File: src/rtl/ram8_arbiter.sv
// Zero-fill sequencer and round-robin two-port arbiter for the 8x32 ram8 register file.
// Requester A is the instruction side, B the data side; each access is a req/ack transaction.
module ram8_arbiter (
    input  logic        clk,
    input  logic        rst,
    input  logic        req_a,
    input  logic        req_b,
    input  logic        we_a,
    input  logic        we_b,
    input  logic [2:0]  addr_a,
    input  logic [2:0]  addr_b,
    input  logic [31:0] wdata_a,
    input  logic [31:0] wdata_b,
    output logic        ack_a,
    output logic        ack_b,
    output logic [31:0] rdata,
    output logic        ready,
    output logic        ram_en,
    output logic        ram_read,
    output logic [2:0]  ram_addr,
    output logic [31:0] ram_in,
    input  logic [31:0] ram_out
);

    localparam int unsigned DW = 32;
    localparam int unsigned AW = 3;

    typedef enum logic [1:0] {
        S_CLEAR  = 2'd0,
        S_IDLE   = 2'd1,
        S_ACCESS = 2'd2,
        S_RESP   = 2'd3
    } state_t;

    state_t        state;
    logic [AW-1:0] cnt;
    logic          prio;
    logic          sel;
    logic          we_l;
    logic [AW-1:0] addr_l;
    logic [DW-1:0] wdata_l;
    logic          pick_b_c;

    // B wins when it is the only requester, or when both request and B holds priority
    assign pick_b_c = req_b && (!req_a || prio);

    // Sequencer, arbitration and registered responses
    always_ff @(posedge clk) begin
        if (rst) begin
            state   <= S_CLEAR;
            cnt     <= '0;
            prio    <= 1'b0;
            sel     <= 1'b0;
            we_l    <= 1'b0;
            addr_l  <= '0;
            wdata_l <= '0;
            ack_a   <= 1'b0;
            ack_b   <= 1'b0;
            rdata   <= '0;
            ready   <= 1'b0;
        end else begin
            ack_a <= 1'b0;
            ack_b <= 1'b0;
            case (state)
                S_CLEAR: begin
                    cnt <= cnt + AW'(1);
                    if (cnt == AW'(7)) begin
                        state <= S_IDLE;
                        ready <= 1'b1;
                    end
                end
                S_IDLE: begin
                    if (req_a || req_b) begin
                        sel     <= pick_b_c;
                        we_l    <= pick_b_c ? we_b    : we_a;
                        addr_l  <= pick_b_c ? addr_b  : addr_a;
                        wdata_l <= pick_b_c ? wdata_b : wdata_a;
                        state   <= S_ACCESS;
                    end
                end
                S_ACCESS: begin
                    if (!we_l) begin
                        rdata <= ram_out;
                    end
                    ack_a <= ~sel;
                    ack_b <= sel;
                    state <= S_RESP;
                end
                S_RESP: begin
                    prio  <= ~sel;
                    state <= S_IDLE;
                end
                default: state <= S_CLEAR;
            endcase
        end
    end

    // RAM port decode; reset forces the port idle so nothing commits while rst is high
    always_comb begin
        ram_en   = 1'b0;
        ram_read = 1'b0;
        ram_addr = '0;
        ram_in   = '0;
        if (!rst) begin
            case (state)
                S_CLEAR: begin
                    ram_en   = 1'b1;
                    ram_addr = cnt;
                end
                S_ACCESS: begin
                    ram_en   = 1'b1;
                    ram_read = ~we_l;
                    ram_addr = addr_l;
                    ram_in   = we_l ? wdata_l : DW'(0);
                end
                default: ram_en = 1'b0;
            endcase
        end
    end

endmodule

File: config.mk
export PLATFORM = asap7
export DESIGN_NAME = ram8_arbiter
export DESIGN_NICKNAME = d
export VERILOG_FILES = /design/src/rtl/ram8_arbiter.sv
export SDC_FILE = /design/constraint.sdc
export NUM_CORES = 1
export LEC_CHECK = 0
export ABC_AREA = 1
export ABC_CLOCK_PERIOD_IN_PS = 260
export BUFFER_PORTS_ARGS = -buffer_cell BUFx2_ASAP7_75t_R
export CORE_MARGIN = 1
export CORE_UTILIZATION = 30
export CORNER = TC
export DETAILED_ROUTE_END_ITERATION = 10
export PLACE_DENSITY_LB_ADDON = 0.1
export SLEW_MARGIN = 20
export SYNTH_ARGS = -nofsm -noshare
export SYNTH_HDL_FRONTEND = slang
export SYNTH_SLANG_ARGS = --single-unit
File: constraint.sdc
# times in ps, capacitances in fF
create_clock -name clk -period 260 [get_ports clk]
set_clock_uncertainty 5 [all_clocks]
set_input_delay 13 -clock clk [delete_from_list [all_inputs] [get_ports clk]]
set_output_delay 13 -clock clk [all_outputs]
set_load 5 [all_outputs]
==> results.yml, run 1 <==
timing:
  rsz0062_at_grt: "yes"
  fin_tns_setup_ps: -886
  slew_viol_final: 0
  setup_viol: 35
  timing.fmax_mhz: 3460
  timing.slew.headroom_pct: 69.6
  hold_viol: 0
  finalCritPeriodShare_pct: 111
  hold-worst-slack_ps: 1.88
  fin_crit_ps: 289
  worst_pin_slew_ps: 97.3
  setup_ws_ps: -28.8
worst_setup_path:
  r2r-start: "state[0]"
  crit_fanout: 11
  reg2reg_slack_ps: 8
  startpoint: "state[1]"
  crit_arrival_ps: 271
  startpoint_type: "flip-flop"
  endpoint_kind: "output port"
  crit_required_ps: 242
  worstSetupPathType: "flip-flop to output port"
  setup.worst_path.end: "ram_in[13]"
  r2r_cells: 9
  r2r_end: "wdata_l[2]"
pwr:
  p_leak_nw: 100
  irDropWorstVdd_v: 0.00289
  finalPower_uw: 940
  p_per_area_nw_per_um2: 8840
floorplan:
  num_io_pins: 180
  rows: 54
  die-height_um: 16.9
  die_area_um2: 286
  initial_utilization_pct: 30.8
  fp.coreArea_um2: 217
  fp.dieW_um: 16.9
routing:
  routed_via_density: 5.24
  drt_pass1_iterations: 3
  drcViolationCount: 0
  antenna_left: 0
  drt-initial-drc-count: 48
  finalWirelength_mm: 1.68
  wl_per_cell_um: 1.47
  num_vias: 5974
layout:
  antenna_cells: 0
  layout.cells.non_filler: 1141
  area_growth_pct: 59.2
  mostFrequentLayoutCells: "BUFx2 (406), INVx1 (145), DFFHQNx1 (78)"
  layout.nets: 1136
  drive_above_1_share_pct: 50.0
  fin_util_pct: 49.1
  final_common_cell: "BUFx2"
global_routing:
  grt-ovfl-total: 0
  track_usage_pct: 7.12
  grt_pass1_wl_mm: 2.63
  grt_max_degree: 37
  first_global_vias: 6016
clock_network:
  insertion_delay_ps: 64
  numCtsBuffers: 9
  htreeDepth: 3
  clock_path_buffers: 2
  clkSlewWorstSetupHoldPaths_ps: 27
  cts_tree: "built"
  cts-root-buf: "BUFx4"
  clock-sinks: 78
synth:
  ys_ff_latch: 78
  syn_inst: 574
  syn_area_um2: 66.8
  synth_fp_nets: 682
  yosysSeqAreaShare_pct: 34.1
  synth_area_per_cell_um2: 0.116
  synth-warning-count: 1
  synth_cell_type_count: 23
place:
  placed_cells_incl_taps: 848
  gp_congestion: 0.530
  hpwl_mm: 1.16
  io_buffer_count: 179
status:
  failed_checks: "negative setup slack"
  outcome: "finished with violations"
run:
  drv_cap: 0
hold_path:
  hp-class: "primary input to flip-flop"
-- synthesized netlist by cell type, drive strengths merged --
| library cell | instances | share of area, % |
|---|---|---|
| NOR3 | 1 | 0.44 |
| NAND3 | 36 | 8.6 |
| OA21 | 1 | 0.15 |
| AO22 | 3 | 0.59 |
| NOR2 | 76 | 10 |
| OAI21 | 71 | 12 |
| AO21 | 2 | 0.26 |
| BUF | 32 | 5.0 |
| NAND2 | 80 | 11 |
| AOI21 | 35 | 6.1 |
| INV | 149 | 9.8 |
| AOI211 | 1 | 0.26 |
| AND3 | 5 | 0.66 |
| DFFHQN | 78 | 34 |
| AND2 | 1 | 0.13 |
| OR3 | 3 | 0.39 |
-- stage by stage --
| step | area (um2) | worst slack [ps] |
|---|---|---|
| 2_1_floorplan | 66.8 | 16.3 |
| 3_3_place_gp | 81.9 | 23.7 |
| 3_5_place_dp | 81.9 | 17.3 |
| 4_1_cts | 98.7 | -34.6 |
| 5_1_grt | 106 | -44.5 |
| 6_report | 106 | -28.8 |
-- logic make-up after synthesis --
group,after synthesis,synth area share (%)
compound gates,113,19.8
buf+inv,181,14.8
flops,78,34.1
simple gates,202,31.3
-- how the worst min path moves through the flow --
| stage | from | end | slack (ps) | cells after the start |
|---|---|---|---|---|
| final | wdata_b[1] | wdata_l[1] | 2 | 6 |
| after global routing | wdata_b[26] | wdata_l[26] | -0.1 | 6 |
| after CTS | wdata_a[25] | wdata_l[25] | -39 | 3 |
| after detailed placement | ram_out[16] | rdata[16] | 31 | 3 |
| after global placement | ram_out[26] | rdata[26] | 30 | 3 |
| after floorplan | ram_out[10] | rdata[10] | 13 | 2 |
-- where the power goes --
group | leakage (nW) | internal, mW | switching [mW]
combinational | 81.1 | 0.144 | 0.161
sequential | 17.2 | 0.394 | 0.0121
clock | 1.98 | 0.0903 | 0.138
total | 100 | 0.629 | 0.312
-- worst max-delay path, cell delays in order (launching register included) --
cell and delay (ps):
DFFHQNx1 62, INVx2 15, NAND2x2 17, NOR2x2 15
NAND2x2 25, BUFx6f 32, NOR2x1 14, BUFx3 25
-- timing repair --
item                                   CTS  global route
setup buffers                            8             3
gates cloned                             1             2
gates resized for setup                 55            21
pin swaps                                6             6
endpoints found under the hold margin   70            38
hold buffers                           177            87
setup endpoints to repair               36            61
-- registers in the layout (all words and copies together) (netlist names) --
signal / count
rdata: 32
wdata_l: 32
addr_l: 3
cnt: 3
state: 2
ack_a: 1
ack_b: 1
prio: 1
ready: 1
sel: 1
we_l: 1
-- metal layers --
metal,global-route usage [%],vias to the layer above,share of wire [%],wire length [um]
M5,2.73,0,5.1,85
M1,-,2613,-,-
M7,0,-,0,0
M6,0,0,0,0
M2,14.2,2996,38,639
M3,14.5,276,47,789
M4,3.26,89,9.9,166
-- layout make-up --
cell class	instances	area, um2
Fill cell	1192	110
Timing Repair Buffer	475	37.3
Multi-Input combinational cell	315	34.7
Sequential cell	78	22.7
Inverter	149	6.58
Tap cell	108	3.15
Clock buffer	10	1.12
Clock inverter	6	0.729
No activity file was read; power rests on OpenSTA's default activity.
==> inputs of run 2 (changes only) <==
--- a/config.mk
+++ b/config.mk
@@ -9,7 +9,7 @@
 export ABC_CLOCK_PERIOD_IN_PS = 260
 export BUFFER_PORTS_ARGS = -buffer_cell BUFx2_ASAP7_75t_R
 export CORE_MARGIN = 1
-export CORE_UTILIZATION = 30
+export CORE_UTILIZATION = 52
 export CORNER = TC
 export DETAILED_ROUTE_END_ITERATION = 10
 export PLACE_DENSITY_LB_ADDON = 0.1
==> constraint.sdc (replaced) <==
# times in ps, capacitances in fF
create_clock -name clk -period 260 [get_ports clk]
set_clock_uncertainty 5 [all_clocks]
set_input_delay 13 -clock clk [delete_from_list [all_inputs] [get_ports clk]]
set_output_delay 13 -clock clk [all_outputs]
set_load 2 [all_outputs]
==> results.yml, run 2 (synthesized netlist as in run 1, its figures left out) <==
global_routing:
  use_m3_pct: 23.3
  grt_pass1_wl_mm: 2.63
  grt_use_m4_pct: 4.39
  grt-ovfl-total: 0
  grt_max_degree: 45
  track_usage_pct: 11.4
  first_global_vias: 6013
  grt_busiest_layer: "M3"
  grtUsagem2_pct: 22.5
run:
  drv_cap: 0
pwr:
  finalPower_mw: 1.05
  p_leak_nw: 105
  combPwrFrac_pct: 26.5
  p_seq_share_pct: 38.9
  p_per_area_nw_per_um2: 9840
  p_int_uw: 760
  power_switching_uw: 289
  clockPowerShare_pct: 34.6
  irDropWorstVdd_v: 0.00956
  power.share.switching_pct: 27.6
layout:
  nFillCells: 497
  antenna_cells: 0
  final_common_cell: "BUFx2"
  design_area_um2: 107
  fin_util_pct: 85.4
  area_growth_pct: 59.8
  top_regs: "rdata: 32 flops, wdata_l: 32 flops"
  layout.nets: 1127
  drive_above_1_share_pct: 50.0
  mostFrequentLayoutCells: "BUFx2 (405), INVx1 (145), DFFHQNx1 (78)"
clock_network:
  cts-root-buf: "BUFx4"
  htreeDepth: 3
  clock-sinks: 78
  clock_path_buffers: 2
  clkSlewWorstSetupHoldPaths_ps: 26
  numCtsBuffers: 9
  insertion_delay_ps: 65
  cts_tree: "built"
routing:
  num_vias: 6282
  drt_pass1_iterations: 4
  drcViolationCount: 0
  antenna_left: 0
  routed_via_density: 5.68
  drt-initial-drc-count: 79
  finalWirelength_mm: 1.79
  wl_per_cell_um: 1.62
timing:
  fin_crit_ps: 296
  setup_ws_ps: -36.4
  rsz0062_at_grt: "yes"
  setup_viol: 35
  timing.fmax_mhz: 3370
  finalCritPeriodShare_pct: 114
  worst_pin_slew_ps: 111
  timing.slew.headroom_pct: 65.4
  hold-worst-slack_ps: 1.94
  hold_viol: 0
  slew_viol_final: 0
worst_setup_path:
  r2r-start: "prio"
  r2r_end: "wdata_l[3]"
  startpoint_type: "flip-flop"
  reg2reg_slack_ps: 6
  path_cells: "INVx2, NAND2x2, NOR2x2, NAND2x2, BUFx6f, BUFx12f, NOR2x1, BUFx3"
  r2r_cells: 7
  crit_fanout: 6
  path_common_cell: "NAND2x2"
  slowest_stage: "DFFHQNx1"
  crit_family: "buffers and inverters"
  crit_path_max_incr_delay_ps: 61
  crit_required_ps: 242
  endpoint_kind: "output port"
  crit_arrival_ps: 278
  path_buf_inv: 4
  worstSetupPathType: "flip-flop to output port"
hold_path:
  whs_endpoint: "state[0]"
  hp-class: "primary input to flip-flop"
  hold_depth: 4
  min_from: "req_b"
floorplan:
  die-height_um: 13.3
  initial_utilization_pct: 53.4
  rows: 41
  num_io_pins: 180
  fp.dieW_um: 13.3
  die_area_um2: 178
  fp.coreArea_um2: 125
place:
  place_area_um2: 80.9
  hpwl_mm: 1.04
  gp_congestion: 0.547
  io_buffer_count: 179
status:
  failed_checks: "negative setup slack"
  outcome: "finished with violations"
## run 2: power by group through the flow
stage	Clock [mW]	Combinational, mW	Sequential, mW
final	0.364	0.278	0.408
after global routing	0.377	0.291	0.409
after CTS	0.367	0.247	0.407
after detailed placement	0	0.198	0.423
after global placement	0	0.196	0.422
after floorplan	0	0.145	0.421
## run 2: metal layers
metal  vias to the layer above  wire length (um)
M4                         116               169
M2                        3190               580
M3                         379               924
M6                           0                 0
M7                           -                 0
M1                        2595                 -
M5                           2               113
## run 2: worst max path at each step
stage | end | from | slack (ps) | depth (start not counted)
final | ram_in[13] | state[1] | -36 | 8
after floorplan | we_l | state[1] | 16 | 6
after global routing | ram_in[10] | state[1] | -53 | 8
after global placement | ram_in[4] | state[1] | 22 | 7
after CTS | ram_in[11] | state[1] | -32 | 8
after detailed placement | ram_in[11] | state[1] | 18 | 7
## run 2: layout make-up
class                           count  area [um2]  share of cell area (%)
Timing Repair Buffer              466        37.1                    34.8
Inverter                          149        6.58                    6.16
Sequential cell                    78        22.7                    21.3
Tap cell                           82        2.39                    2.24
Clock buffer                       16        2.96                    2.77
Multi-Input combinational cell    315        34.9                    32.7
## run 2: timing repair
action                                  in CTS  in global routing
resized for setup                           43                 31
pin swaps                                    3                  3
hold buffers                               170                 85
setup buffers                                8                  4
hold endpoints to repair                    71                 38
gates cloned                                 3                  0
endpoints found under the setup margin      35                 38
## run 2: stage by stage
step	std cells	setup slack, ps	TNS [ps]
detailed placement	820	18.2	0
global route	1106	-52.8	-1600
global placement	820	22.4	0
finish	1106	-36.4	-1079
floorplan	574	16.3	0
CTS	1017	-31.9	-1000
## run 2: worst min-delay path, cell delays in order
cell      delay, ps
BUFx2            18
NOR2x1           21
NOR2x1           22
AOI211x1         12
